--- src/rtl/tcpc_reset_ctrl_if.sv ---
// -----------------------------------------------------------------------------
// tcpc_reset_ctrl_if
// PHY reset-signalling handshake between the reset sequencer and the PHY.
//   phy_req   : level request, high while the PHY should signal the reset
//   phy_type  : 0 = Hard Reset, 1 = Cable Reset, stable while phy_req is high
//   phy_done  : one-cycle success pulse from the PHY
//   phy_fail  : one-cycle failure pulse from the PHY
// Handshake: the sequencer raises phy_req and holds it until the PHY answers
// with phy_done or phy_fail (sampled on the rising clock edge) or the
// per-attempt timeout expires; phy_req then drops on the following cycle.
// Pulses seen while phy_req is low are ignored.
// Modports: master = sequencer side, slave = PHY side.
// -----------------------------------------------------------------------------
interface tcpc_reset_ctrl_if;
    logic phy_req;
    logic phy_type;
    logic phy_done;
    logic phy_fail;

    modport master (
        output phy_req,
        output phy_type,
        input  phy_done,
        input  phy_fail
    );

    modport slave (
        input  phy_req,
        input  phy_type,
        output phy_done,
        output phy_fail
    );
endinterface

--- src/rtl/tcpc_reset_ctrl.sv ---
// -----------------------------------------------------------------------------
// tcpc_reset_ctrl
// Hard/Cable Reset sequencer between the TCPC register block and the PHY.
// Decodes reset requests from TRANSMIT, runs up to MAX_RETRIES+1 attempts with
// a per-attempt timeout and a fixed backoff, discards requests that arrive
// while busy, and writes TRANSMIT/ALERT/RECEIVE_* values back.
//
// Optional feature macro: TCPC_CABLE_RESET_EN
//   defined   : TRANSMIT type 3'b110 runs a Cable Reset (phy_type = 1)
//   undefined : type 3'b110 is discarded and phy_type stays 0
//
// Ports:
//   CLK, reset              clock, asynchronous active-low reset
//   ioTRANSMIT              current TRANSMIT ([2:0] type, [5:4] retries)
//   iAlert                  current ALERT register
//   oTRANSMIT/_WE           TRANSMIT write-back value and one-cycle strobe
//   ALERT                   registered iAlert | event bits (6 ok, 4 fail, 5 discard)
//   oRECEIVE_DETECT,
//   oRECEIVE_BYTE_COUNT,
//   oRX_WE                  receive registers cleared at the start of a sequence
//   phy                     PHY request/done handshake (master side)
//   PHY_Stop_Attempting_Reset  retries exhausted, held until next accept
//   busy                    high in any non-IDLE state
//   dbg_state               current FSM state for observation
// -----------------------------------------------------------------------------
module tcpc_reset_ctrl #(
    parameter int DATA_W      = 8,
    parameter int ALERT_W     = 16,
    parameter int TIMER_W     = 16,
    parameter int TIMEOUT_CYC = 1000,
    parameter int BACKOFF_CYC = 16,
    parameter int MAX_RETRIES = 2
) (
    input  logic                 CLK,
    input  logic                 reset,
    input  logic [DATA_W-1:0]    ioTRANSMIT,
    input  logic [ALERT_W-1:0]   iAlert,
    output logic [DATA_W-1:0]    oTRANSMIT,
    output logic                 oTRANSMIT_WE,
    output logic [ALERT_W-1:0]   ALERT,
    output logic [DATA_W-1:0]    oRECEIVE_DETECT,
    output logic [DATA_W-1:0]    oRECEIVE_BYTE_COUNT,
    output logic                 oRX_WE,
    tcpc_reset_ctrl_if.master    phy,
    output logic                 PHY_Stop_Attempting_Reset,
    output logic                 busy,
    output logic [2:0]           dbg_state
);
    localparam logic [2:0] ST_IDLE    = 3'd0;
    localparam logic [2:0] ST_CLEAR   = 3'd1;
    localparam logic [2:0] ST_SEND    = 3'd2;
    localparam logic [2:0] ST_WAIT    = 3'd3;
    localparam logic [2:0] ST_BACKOFF = 3'd4;
    localparam logic [2:0] ST_DONE    = 3'd5;
    localparam logic [2:0] ST_FAIL    = 3'd6;

    // Requested retries are a 2-bit field, so the cap never exceeds 3.
    localparam int          RETRY_CAP   = (MAX_RETRIES > 3) ? 3 : MAX_RETRIES;
    localparam logic [1:0]  RETRY_CAP_L = 2'(RETRY_CAP);
    localparam logic [TIMER_W-1:0] TIMEOUT_LAST = TIMER_W'(TIMEOUT_CYC - 1);
    localparam logic [TIMER_W-1:0] BACKOFF_LAST = TIMER_W'(BACKOFF_CYC - 1);

    logic [2:0]         state_q, state_d;
    logic [TIMER_W-1:0] timer_q, timer_d;
    logic [1:0]         attempt_q, attempt_d;
    logic [1:0]         retries_q, retries_d;
    logic               type_q, type_d;
    logic               stop_q, stop_d;
    logic [DATA_W-1:0]  tx_q, tx_d;
    logic               tx_we_q, tx_we_d;
    logic               rx_we_q, rx_we_d;
    logic [ALERT_W-1:0] alert_q, alert_d;
    logic [ALERT_W-1:0] set_mask;

    logic [2:0] tx_type;
    logic       is_hard;
    logic       is_cable;
    logic       req_valid;
    logic       accept;
    logic       discard;
    logic [TIMER_W-1:0] timer_inc;

    assign tx_type  = ioTRANSMIT[2:0];
    assign is_hard  = (tx_type == 3'b101);
    assign is_cable = (tx_type == 3'b110);

`ifdef TCPC_CABLE_RESET_EN
    assign req_valid = is_hard | is_cable;
`else
    assign req_valid = is_hard;
`endif

    assign accept  = (state_q == ST_IDLE) && req_valid;
    // Any reset-type code that is not accepted gets the idle write-back so the
    // register block never presents it again.
    assign discard = (is_hard | is_cable) && !accept;

    // Saturating increment: the timer holds at all-ones instead of wrapping.
    assign timer_inc = (timer_q == '1) ? timer_q : timer_q + 1'b1;

    always_comb begin
        state_d   = state_q;
        timer_d   = timer_q;
        attempt_d = attempt_q;
        retries_d = retries_q;
        type_d    = type_q;
        stop_d    = stop_q;
        tx_d      = tx_q;
        tx_we_d   = 1'b0;
        rx_we_d   = 1'b0;
        set_mask  = '0;

        if (accept || discard) begin
            tx_d    = {ioTRANSMIT[DATA_W-1:3], 3'b111};
            tx_we_d = 1'b1;
        end
        if (discard) begin
            set_mask[5] = 1'b1;
        end

        case (state_q)
            ST_IDLE: begin
                if (accept) begin
                    state_d   = ST_CLEAR;
                    retries_d = (ioTRANSMIT[5:4] > RETRY_CAP_L) ? RETRY_CAP_L
                                                                : ioTRANSMIT[5:4];
                    attempt_d = 2'd0;
                    stop_d    = 1'b0;
`ifdef TCPC_CABLE_RESET_EN
                    type_d    = is_cable;
`else
                    type_d    = 1'b0;
`endif
                end
            end
            ST_CLEAR: begin
                rx_we_d = 1'b1;
                state_d = ST_SEND;
            end
            ST_SEND: begin
                timer_d = '0;
                state_d = ST_WAIT;
            end
            ST_WAIT: begin
                // phy_done has priority over a simultaneous phy_fail.
                if (phy.phy_done) begin
                    state_d = ST_DONE;
                end else if (phy.phy_fail || (timer_q == TIMEOUT_LAST)) begin
                    if (attempt_q < retries_q) begin
                        state_d = ST_BACKOFF;
                        timer_d = '0;
                    end else begin
                        state_d = ST_FAIL;
                    end
                end else begin
                    timer_d = timer_inc;
                end
            end
            ST_BACKOFF: begin
                if (timer_q == BACKOFF_LAST) begin
                    state_d   = ST_SEND;
                    attempt_d = attempt_q + 2'd1;
                end else begin
                    timer_d = timer_inc;
                end
            end
            ST_DONE: begin
                set_mask[6] = 1'b1;
                state_d     = ST_IDLE;
            end
            ST_FAIL: begin
                set_mask[4] = 1'b1;
                set_mask[5] = 1'b1;
                stop_d      = 1'b1;
                state_d     = ST_IDLE;
            end
            default: begin
                state_d = ST_IDLE;
            end
        endcase

        alert_d = iAlert | set_mask;
    end

    always_ff @(posedge CLK or negedge reset) begin
        if (!reset) begin
            state_q   <= ST_IDLE;
            timer_q   <= '0;
            attempt_q <= 2'd0;
            retries_q <= 2'd0;
            type_q    <= 1'b0;
            stop_q    <= 1'b0;
            tx_q      <= '0;
            tx_we_q   <= 1'b0;
            rx_we_q   <= 1'b0;
            alert_q   <= '0;
        end else begin
            state_q   <= state_d;
            timer_q   <= timer_d;
            attempt_q <= attempt_d;
            retries_q <= retries_d;
            type_q    <= type_d;
            stop_q    <= stop_d;
            tx_q      <= tx_d;
            tx_we_q   <= tx_we_d;
            rx_we_q   <= rx_we_d;
            alert_q   <= alert_d;
        end
    end

    // phy_req is decoded from the state flop so an asynchronous reset drops it
    // immediately.
    assign phy.phy_req   = (state_q == ST_SEND) || (state_q == ST_WAIT);
    assign phy.phy_type  = type_q;

    assign oTRANSMIT                 = tx_q;
    assign oTRANSMIT_WE              = tx_we_q;
    assign ALERT                     = alert_q;
    assign oRECEIVE_DETECT           = '0;
    assign oRECEIVE_BYTE_COUNT       = '0;
    assign oRX_WE                    = rx_we_q;
    assign PHY_Stop_Attempting_Reset = stop_q;
    assign busy                      = (state_q != ST_IDLE);
    assign dbg_state                 = state_q;
endmodule

--- src/flat_wrapper.sv ---
// flat-port wrapper written by rule: the top's interface ports become plain ports
module tcpc_reset_ctrl_flat 
#(
    parameter int DATA_W      = 8,
    parameter int ALERT_W     = 16,
    parameter int TIMER_W     = 16,
    parameter int TIMEOUT_CYC = 1000,
    parameter int BACKOFF_CYC = 16,
    parameter int MAX_RETRIES = 2
)
  (CLK, reset, ioTRANSMIT, iAlert, oTRANSMIT, oTRANSMIT_WE, ALERT, oRECEIVE_DETECT, oRECEIVE_BYTE_COUNT, oRX_WE, PHY_Stop_Attempting_Reset, busy, dbg_state, phy_phy_req, phy_phy_type, phy_phy_done, phy_phy_fail);
  tcpc_reset_ctrl_if phy_i ();
  input  logic CLK;
  input  logic reset;
  input  logic [DATA_W-1:0] ioTRANSMIT;
  input  logic [ALERT_W-1:0] iAlert;
  output logic [DATA_W-1:0] oTRANSMIT;
  output logic oTRANSMIT_WE;
  output logic [ALERT_W-1:0] ALERT;
  output logic [DATA_W-1:0] oRECEIVE_DETECT;
  output logic [DATA_W-1:0] oRECEIVE_BYTE_COUNT;
  output logic oRX_WE;
  output logic PHY_Stop_Attempting_Reset;
  output logic busy;
  output logic [2:0] dbg_state;
  output wire logic [$bits(phy_i.phy_req)-1:0] phy_phy_req;
  output wire logic [$bits(phy_i.phy_type)-1:0] phy_phy_type;
  input wire logic [$bits(phy_i.phy_done)-1:0] phy_phy_done;
  input wire logic [$bits(phy_i.phy_fail)-1:0] phy_phy_fail;
  assign phy_phy_req = phy_i.phy_req;
  assign phy_phy_type = phy_i.phy_type;
  assign phy_i.phy_done = phy_phy_done;
  assign phy_i.phy_fail = phy_phy_fail;
  tcpc_reset_ctrl #(.DATA_W(DATA_W), .ALERT_W(ALERT_W), .TIMER_W(TIMER_W), .TIMEOUT_CYC(TIMEOUT_CYC), .BACKOFF_CYC(BACKOFF_CYC), .MAX_RETRIES(MAX_RETRIES)) u_core (.CLK(CLK), .reset(reset), .ioTRANSMIT(ioTRANSMIT), .iAlert(iAlert), .oTRANSMIT(oTRANSMIT), .oTRANSMIT_WE(oTRANSMIT_WE), .ALERT(ALERT), .oRECEIVE_DETECT(oRECEIVE_DETECT), .oRECEIVE_BYTE_COUNT(oRECEIVE_BYTE_COUNT), .oRX_WE(oRX_WE), .phy(phy_i), .PHY_Stop_Attempting_Reset(PHY_Stop_Attempting_Reset), .busy(busy), .dbg_state(dbg_state));
endmodule
--- config.mk ---
export PLATFORM = asap7
export DESIGN_NAME = tcpc_reset_ctrl_flat
export DESIGN_NICKNAME = d
export VERILOG_FILES = /design/src/rtl/tcpc_reset_ctrl_if.sv /design/src/rtl/tcpc_reset_ctrl.sv /design/src/flat_wrapper.sv
export SDC_FILE = /design/constraint.sdc
export NUM_CORES = 1
export LEC_CHECK = 0
export ABC_AREA = 1
export BUFFER_PORTS_ARGS = -buffer_cell BUFx4_ASAP7_75t_R
export CORE_UTILIZATION = 35
export CORNER = TC
export DETAILED_ROUTE_END_ITERATION = 6
export GPL_TIMING_DRIVEN = 0
export PLACE_DENSITY = 0.64
export SLEW_MARGIN = 0
export SYNTH_ARGS = -nofsm -noshare
export SYNTH_HDL_FRONTEND = slang
export SYNTH_SLANG_ARGS = --single-unit
--- constraint.sdc ---
# times in ps, capacitances in fF
create_clock -name CLK -period 575 [get_ports CLK]
set_input_delay 57.5 -clock CLK [delete_from_list [all_inputs] [get_ports CLK]]
set_output_delay 57.5 -clock CLK [all_outputs]
set_load 2 [all_outputs]
==> impl_results.md, run 1 <==
* Outcome: finished clean
* Part of the power in registers at around 37%
* R2r startpoint: u_core.timer_q[0]
* Crit path kind: reg -> reg
* Dominant cell type by area after synthesis: DFFASRHQNx1
* Top cell type's share of synthesized area at 42.5%
* Post-route setup TNS at 0 ps
* Largest cells by area after synthesis: DFFASRHQNx1 (43%), OAI21x1 (10%), NAND2x1 (9.6%)
* Worst slack, placed at 218 ps
* Post-CTS resize count at 0
* Worst setup SP type: flop
* Hpwl dp at between 600 and 700 um
* Mapped Area at between 40 and 50 um^2
* Max Transition Viols Final at 0
* Area growth syn-to-layout at 30.0%
* Fin. Hold Viols at 0
* Clk slew on worst S/H paths at 29 ps
* Reg2reg end: u_core.timer_q[15]
* Clock Tree Buf Depth at 2
* Diodes inserted at 0
* Share of cells above drive strength 1 at roughly 30%
* Fin nets at 498
* Switching share of power at between 40% and 50%
* Count of different cell masters after synthesis at 31
* First-pass GRT wire length at ~1300 um
* Fin crit share at 61.9%
* Die Width at ~13 um
* Number of DRC markers in iteration 0 at 54
* Max transition margin at between 50 and 60%
* PD cells at slightly above 5000 nW/um^2
* CP max stage cell: DFFASRHQNx1
* FF-to-FF path depth at 8
* Fin crit period at between 300 and 400 ps
* Drt pass-1 iters at 3
* Worst hold slack at 14.5 ps
* # rows at 40
* Drc violations at 0
* CTS H-tree lvls at 2
* RSZ-0062 raised after global routing: no
* Count leader, synth: INVx1
* Pint at 0.163 mW
* Endpoints failing setup at 0
* Num CTS Buffers at 5
* Post-route ant nets at 0
* Routed len/inst at 1.41 um
* Vias at 2,899
* Worst Skew at roughly 4.7 ps
* Maxcap violations at 0
* Syn avg cell area at between 0.1 and 0.15 um^2
* Part of the power in combinational logic at roughly 45%
* Vias/cell at roughly 5.3
* CTS tree: done
* Sw power at 0.122 mW
* Post-synth top flop: DFFASRHQNx1
* Worst slew pin tran at 130 ps
* F_max at around 2800 MHz
* Ys Warns at 1
* Crit end category: flop
* Clock share of power at a little under a fifth
* Worst setup margin at roughly 220 ps
* Fill cells at about 640
* Largest net degree at the start of global routing at just under 50
* Clock sink total at 48
* CP peak stage delay at 88 ps
* Die Area at approximately 170 um^2
* Critical Path AT at 410 ps
* Total leakage power at ~43 nW
* Total Routing Usage GR at between 5 and 6%
* CORE AREA at roughly 120 um^2
* Worst Hold Class: in -> async
* Asr flop ratio synth at 100%
* Post-synth top cells: INVx1 (60), DFFASRHQNx1 (48), NAND2x1 (47), NOR2x1 (38), OAI21x1 (38)
* Critical path cell sequence: NOR2x2 > AND2x4 > AND2x2 > NAND2x1 > OAI21x1 > NOR2x2 > INVx6 > OAI21x1
* DRT Wirelength at approximately 780 um
* Mapped Cells at approximately 330
* Clock Latency Late Sink at around 59 ps
* Post-synthesis sequential area ratio at 42.5%
* Ports at 77
* Worst ir drop on vdd at approximately 2.1 mV
* Height of the die at about 13 um
* Global route overflow at 0
* Vias in the first global route at about 2.8k
* Power Total at 0.285 mW
* Starting Density at a little over a third
* CP required at approximately 630 ps
* Clock Tree Root: BUFx4
* Buffers on Ports at slightly below 60
* Max Fanout on Critical Path at 10
* Register bit total from synthesis at 48
* GPL Wtd Cong at 0.510
* Reg2Reg Setup Slack at around 220 ps
kinds of logic after synthesis:
family | share of synthesized area (%)
simple gates | 25.8
buf+inv | 12.3
compound gates | 17.3
flops | 42.5
xor+xnor | 1.50
other cells | 0.204
fa+ha+maj | 0.307
area by class of cell:
type / count / area [um^2] / area share, %
repair buffers: 72 / 6.97 / 12.5
multi-input cells: 187 / 19.2 / 34.6
plain buffers: 28 / 2.30 / 4.14
well taps: 80 / 2.33 / 4.19
tie cells: 65 / 2.84 / 5.11
flip-flops and latches: 48 / 18.2 / 32.7
clock buffers: 5 / 0.510 / 0.917
inverters: 63 / 2.96 / 5.32
clock inverters: 3 / 0.277 / 0.498
what timing repair did:
item / in CTS / in global routing
hold buffers: 1 / 12
setup buffers: 0 / 0
endpoints found under the hold margin: 1 / 12
placed cells by master, fill, tap and decap left out, types with 4 or more instances in the layout:
cell         count
AND2x2          10
AND3x1           6
AO21x1           9
AOI21x1          9
BUFx2           35
BUFx4           64
DFFASRHQNx1     48
INVx1           60
NAND2x1         47
NAND3x1          5
NOR2x1          38
NOR2x2           4
OA21x2           4
OAI21x1         38
TIEHIx1         48
TIELOx1         17
power by group through the flow:
stage	Sequential (mW)	Combinational (mW)	Clock (mW)
after CTS	0.104	0.128	0.0556
final	0.104	0.128	0.0533
after floorplan	0.105	0.0916	0
after global routing	0.105	0.135	0.0581
after global placement	0.106	0.127	0
after detailed placement	0.106	0.127	0
metal layers:
| metal | track usage (%) | up-vias | share of wire, % | wire length [um] |
|---|---|---|---|---|
| M1 | - | 1193 | - | - |
| M3 | 11.3 | 122 | 47 | 366 |
| M7 | 0 | - | 0 | 0 |
| M2 | 13.0 | 1553 | 40 | 312 |
| M4 | 2.19 | 31 | 9.3 | 72 |
| M6 | 0 | 0 | 0 | 0 |
| M5 | 1.50 | 0 | 3.2 | 25 |
sequential cells by signal (all words and copies together) (netlist names):
| register | count |
|---|---|
| u_core.attempt_q | 2 |
| u_core.oTRANSMIT_WE | 1 |
| u_core.oRX_WE | 1 |
| u_core.timer_q | 16 |
| u_core.ALERT | 16 |
| u_core.oTRANSMIT | 6 |
| u_core.retries_q | 2 |
| u_core.PHY_Stop_Attempting_Reset | 1 |
| u_core.dbg_state | 3 |
worst max-delay path: cells and delay by family, from the launching register on:
kind / cells / cell delay (ps)
DFF: 1 / 88
buffers and inverters: 1 / 26
AOI/OAI and AO/OA: 2 / 76
and+or+nand+nor: 5 / 154
through the flow:
step           utilization (%)  cell area [um^2]  std cells
6_report                  46.8              55.6        551
5_1_grt                   46.8              55.6        551
4_1_cts                   46.0              54.8        539
3_5_place_dp              45.3              53.9        530
3_3_place_gp              45.3              53.9        530
2_1_floorplan                -              45.5        391
worst max-delay path by stage:
stage,from,end,slack (ps),depth (start not counted)
after global placement,u_core.timer_q[0],u_core.timer_q[1],222,8
after global routing,u_core.timer_q[0],u_core.timer_q[11],201,8
after detailed placement,u_core.timer_q[0],u_core.timer_q[11],218,8
after CTS,u_core.timer_q[0],u_core.timer_q[11],218,8
final,u_core.timer_q[0],u_core.timer_q[15],219,8
after floorplan,u_core.timer_q[0],u_core.timer_q[12],261,7
Note: power is estimated with default switching activity, not from simulation.
==> run 2, diff against run 1 <==
==> constraint.sdc (replaced) <==
# times in ps, capacitances in fF
create_clock -name CLK -period 355 [get_ports CLK]
set_input_delay 35.5 -clock CLK [delete_from_list [all_inputs] [get_ports CLK]]
set_output_delay 35.5 -clock CLK [all_outputs]
set_load 2 [all_outputs]
==> impl_results.md, run 2 (synthesis results as in run 1) <==
* Vias/cell at 5.21
* Clock sink total at 48
* Worst Skew at approximately 4.4 ps
* Fin crit share at between 90% and 100%
* Vias in the first global route at between 2k and 3k
* Vias at around 3.0k
* Critical path cell sequence: NOR2x2 > NAND2x1 > NOR2x2 > NAND2x1 > NAND2x1 > XOR2x2 > NAND2x1 > OAI21x1
* DRT Wirelength at roughly 800 um
* Num CTS Buffers at 5
* Reg2Reg Setup Slack at 29 ps
* Clock Tree Buf Depth at 2
* Fill cells at 639
* Fin nets at between 500 and 600
* Critical Path AT at about 370 ps
* Max Transition Viols Final at 0
* Area growth syn-to-layout at 33.5%
* First-pass GRT wire length at about 1300 um
* Worst hold slack at between 1.5 and 2 ps
* Worst setup margin at 29.0 ps
* Drc violations at 0
* Worst slack, placed at -2.19 ps
* F_max at between 3000 and 4000 MHz
* Buffers on Ports at 59
* Routed len/inst at ~1.4 um
* Post-CTS resize count at 0
* WL M3 at 378 um
* Worst Hold Class: in -> reg
* Fin cells at about 570
* Hpwl dp at approximately 620 um
* Max Fanout on Critical Path at 9
* CTS H-tree lvls at 2
* CORE AREA at 119 um^2
* Max transition margin at a little over three fifths
* DP Area at between 50 and 60 um^2
* Crit path kind: reg -> reg
* CP required at roughly 400 ps
* Design area at 57.1 um^2
* Commonest cells after routing, fill and taps aside: BUFx4 (64), INVx1 (60), BUFx2 (54)
* Global route overflow at 0
* M2 wire length at around 320 um
* Dpl cells at between 500 and 600
* # rows at 40
* Util after Layout at ~48%
* Clock Latency Late Sink at just under 60 ps
* Starting Density at around 36%
* Drt pass-1 iters at 3
* GPL Wtd Cong at 0.510
* Leading cell type in the layout, fill and taps excluded: BUFx4
* Worst setup SP type: flop
* Clock Tree Root: BUFx4
* Outcome: finished clean
* Total Routing Usage GR at under 10%
* Share of cells above drive strength 1 at between 30% and 40%
* Ports at 77
* RSZ-0062 raised after global routing: no
* Height of the die at roughly 13 um
* Worst slew pin tran at 119 ps
* Largest net degree at the start of global routing at 49
* Diodes inserted at 0
* Fin. Hold Viols at 0
* Fin crit period at around 330 ps
* Total leakage power at around 44 nW
* CTS tree: done
* Clk slew on worst S/H paths at about 28 ps
* Power Total at around 0.47 mW
* M4 WL at roughly 70 um
* Crit end category: flop
* Maxcap violations at 0
* Number of DRC markers in iteration 0 at 63
* PD cells at between 8000 and 9000 nW/um^2
* Post-route setup TNS at 0 ps
* Endpoints failing setup at 0
* Post-route ant nets at 0
* Most used cell, CP: NAND2x1
* Die Area at roughly 170 um^2
* CP peak stage delay at 86 ps
* Worst ir drop on vdd at approximately 3.6 mV
* CP max stage cell: DFFASRHQNx1
* Die Width at between 10 and 15 um
-- run 2: cell types whose count changed in the layout (fill, tap and decap cells not counted) --
cell / delta
BUFx3: +1
BUFx2: +19
-- run 2: report_power, final --
group / total (mW) / internal [mW] / switching [mW] / leakage [nW]
sequential: 0.168 / 0.148 / 0.0205 / 7.85
combinational: 0.214 / 0.0909 / 0.123 / 35.7
clock: 0.0858 / 0.0303 / 0.0555 / 0.929
-- run 2: cell type report --
class	count	area (um^2)	share of cell area, %
clock inverters	3	0.277	0.485
inverters	63	2.96	5.18
repair buffers	92	8.44	14.8
clock buffers	5	0.510	0.894
well taps	80	2.33	4.08
flip-flops and latches	48	18.2	31.9
tie cells	65	2.84	4.98
multi-input cells	187	19.2	33.7
plain buffers	28	2.30	4.03
-- run 2: worst paths after layout --
kind,depth (start not counted),startpoint,endpoint
max,8,u_core.timer_q[0],u_core.timer_q[3]
min,2,ioTRANSMIT[6],u_core.oTRANSMIT[6]
max reg2reg,8,u_core.timer_q[0],u_core.timer_q[3]
min reg2reg,1,u_core.oTRANSMIT[2],u_core.oTRANSMIT[2]
max in group asynchronous,2,reset,u_core.timer_q[12]
min in group asynchronous,2,reset,u_core.oTRANSMIT[3]
-- run 2: what timing repair did --
| item | CTS | global route |
|---|---|---|
| hold buffers | 28 | 4 |
| endpoints found under the setup margin | 5 | 0 |
| setup buffers | 1 | 0 |
| hold endpoints to repair | 52 | 4 |
-- run 2: worst max-delay path, delay by kind of cell (launching register included) --
kind / cells / cell delay (ps)
xor+xnor: 1 / 39
flops: 1 / 86
simple gates: 6 / 171
compound gates: 1 / 11
-- run 2: layer usage --
| layer | track usage [%] | vias up | share of wire, % |
|---|---|---|---|
| M5 | 1.50 | 0 | 3.3 |
| M7 | 0 | - | 0 |
| M1 | - | 1233 | - |
| M2 | 13.3 | 1589 | 40 |
| M6 | 0 | 0 | 0 |
| M3 | 11.8 | 124 | 47 |
| M4 | 2.10 | 31 | 9.0 |
==> run 3, diff against run 2 <==
--- a/config.mk
+++ b/config.mk
@@ -7,11 +7,12 @@
 export LEC_CHECK = 0
 export ABC_AREA = 1
 export BUFFER_PORTS_ARGS = -buffer_cell BUFx4_ASAP7_75t_R
-export CORE_UTILIZATION = 35
+export CORE_UTILIZATION = 55
 export CORNER = TC
 export DETAILED_ROUTE_END_ITERATION = 6
 export GPL_TIMING_DRIVEN = 0
-export PLACE_DENSITY = 0.64
+export PLACE_DENSITY = 0.89
+export RECOVER_POWER = 50
 export SLEW_MARGIN = 0
 export SYNTH_ARGS = -nofsm -noshare
 export SYNTH_HDL_FRONTEND = slang
==> impl_results.md, run 3 (synthesis results as in run 1) <==
* Outcome: finished clean
* Height of the die at 10.8 um
* Crit path kind: reg -> reg
* Diodes inserted at 0
* Clock Latency Late Sink at ~58 ps
* Die Area at about 120 um^2
* Crit path buffers/inverters at 3
* GPL Wtd Cong at between 0.5 and 0.6
* Critical Path AT at about 370 ps
* Endpoints failing setup at 0
* DRT Wirelength at between 800 and 900 um
* First-pass GRT wire length at around 1300 um
* Buffers on Ports at 59
* Clock sink total at 48
* Max Fanout on Critical Path at 10
* Worst Hold Class: in -> reg
* Ports at 77
* Max Transition Viols Final at 0
* Util after Layout at about three quarters
* Clock Tree Buf Depth at 2
* Post-route ant nets at 0
* Maxcap violations at 0
* Drc violations at 0
* F_max at 3040 MHz
* M2 wire length at approximately 270 um
* Share of cells above drive strength 1 at between 30% and 40%
* Fin crit period at 329 ps
* Worst slew pin tran at roughly 220 ps
* WL M3 at between 400 and 500 um
* Largest net degree at the start of global routing at between 40 and 50
* CP peak stage delay at ~64 ps
* Vias at just over 3k
* RSZ-0062 raised after global routing: no
* Clock Tree Root: BUFx2
* Highest routed layer: M5
* Fin nets at roughly 520
* Area growth syn-to-layout at 33.1%
* Critical path cell sequence: BUFx2 > INVx1 > NOR2x1 > NAND2x1 > NOR2x1 > AOI21x1 > NOR2x2 > NOR2x2 > INVx6 > OAI21x1
* Worst hold slack at roughly 5.7 ps
* CP required at between 300 and 400 ps
* M4 WL at slightly below 100 um
* Worst ir drop on vdd at 3.07 mV
* Die Width at ~11 um
* Routed len/inst at 1.45 um
* Cell family with most CP delay: simple AND/OR/NAND/NOR gates
* Num CTS Buffers at 5
* Commonest cells after routing, fill and taps aside: BUFx2 (62), INVx1 (60), BUFx4 (58)
* Fill cells at around 360
* Drt pass-1 iters at 3
* Clk slew on worst S/H paths at 46 ps
* Total Routing Usage GR at between 8 and 9%
* CP max stage cell: DFFASRHQNx1
* Worst setup SP type: flop
* Fin crit share at approximately 93%
* Worst Skew at roughly 7.3 ps
* Crit end category: flop
* Vias in the first global route at about 3k
* Total leakage power at about 45 nW
* Leading cell type in the layout, fill and taps excluded: BUFx2
* Starting Density at a little under three fifths
* PD cells at around 8300 nW/um^2
* Max transition margin at 32.3%
* Global route overflow at 0
* Vias/cell at approximately 5.5
* CTS tree: done
* Hpwl dp at between 500 and 600 um
* Number of DRC markers in iteration 0 at 28
* Fin. Hold Viols at 0
* Power Total at 0.472 mW
* Post-route setup TNS at 0 ps
* CTS H-tree lvls at 2
* # rows at 32
* CORE AREA at 75.6 um^2
-- run 3: cell types whose count changed in the layout (fill, tap and decap cells not counted) --
| cell | before | now |
|---|---|---|
| INVx5 | 0 | 1 |
| INVx4 | 1 | 0 |
| BUFx3 | 4 | 7 |
| BUFx4 | 64 | 58 |
| INVx6 | 2 | 1 |
| BUFx2 | 54 | 62 |
| BUFx8 | 0 | 1 |
-- run 3: layout make-up --
class | instances | area (um^2) | area share, %
repair buffers | 97 | 8.82 | 15.5
tie cells | 65 | 2.84 | 4.99
plain buffers | 28 | 2.30 | 4.05
flip-flops and latches | 48 | 18.2 | 32.0
clock buffers | 6 | 0.539 | 0.947
clock inverters | 2 | 0.175 | 0.307
multi-input cells | 187 | 19.2 | 33.8
inverters | 63 | 2.96 | 5.20
well taps | 64 | 1.87 | 3.28
-- run 3: layer usage --
layer,GRT usage [%],vias up
M7,0,-
M6,0,0
M5,2.63,0
M4,2.46,49
M3,19.3,200
M2,19.1,1604
M1,-,1243
-- run 3: stage by stage --
step / cells / instance area [um^2] / worst slack [ps]
2_1_floorplan: 391 / 45.5 / 40.7
6_report: 560 / 56.9 / 25.9
3_3_place_gp: 514 / 53.4 / 9.90
3_5_place_dp: 514 / 53.4 / 3.81
5_1_grt: 560 / 56.9 / 8.37
4_1_cts: 555 / 56.6 / 0.581
-- run 3: timing repair --
item / in CTS / in global routing
hold buffers: 33 / 1
gates resized for setup: 0 / 0
setup endpoints to repair: 0 / 14
endpoints found under the hold margin: 68 / 1
setup buffers: 0 / 4
-- run 3: path summary, 6_finish.rpt --
| path | start | endpoint | slack, ps | depth (start not counted) |
|---|---|---|---|---|
| min | iAlert[5] | u_core.ALERT[5] | 6 | 2 |
| max in group asynchronous | reset | u_core.dbg_state[0] | 280 | 2 |
| min in group asynchronous | reset | u_core.timer_q[0] | 22 | 2 |
| max reg2reg | u_core.timer_q[3] | u_core.timer_q[7] | 26 | 10 |
| max | u_core.timer_q[3] | u_core.timer_q[7] | 26 | 10 |
| min reg2reg | u_core.oTRANSMIT[2] | u_core.oTRANSMIT[2] | 54 | 1 |
-- run 3: worst reg2reg max path, delay by kind of cell (launching register included) --
kind                   cells  stage delay, ps
AOI/OAI and AO/OA          2              41
buffers and inverters      3              74
DFF                        1              64
and+or+nand+nor            5             130
-- run 3: power by group --
| part | total, mW | switching [mW] | internal (mW) | leakage (nW) |
|---|---|---|---|---|
| sequential | 0.168 | 0.0207 | 0.147 | 7.85 |
| combinational | 0.223 | 0.125 | 0.0982 | 36.1 |
| clock | 0.0802 | 0.0533 | 0.0270 | 0.784 |
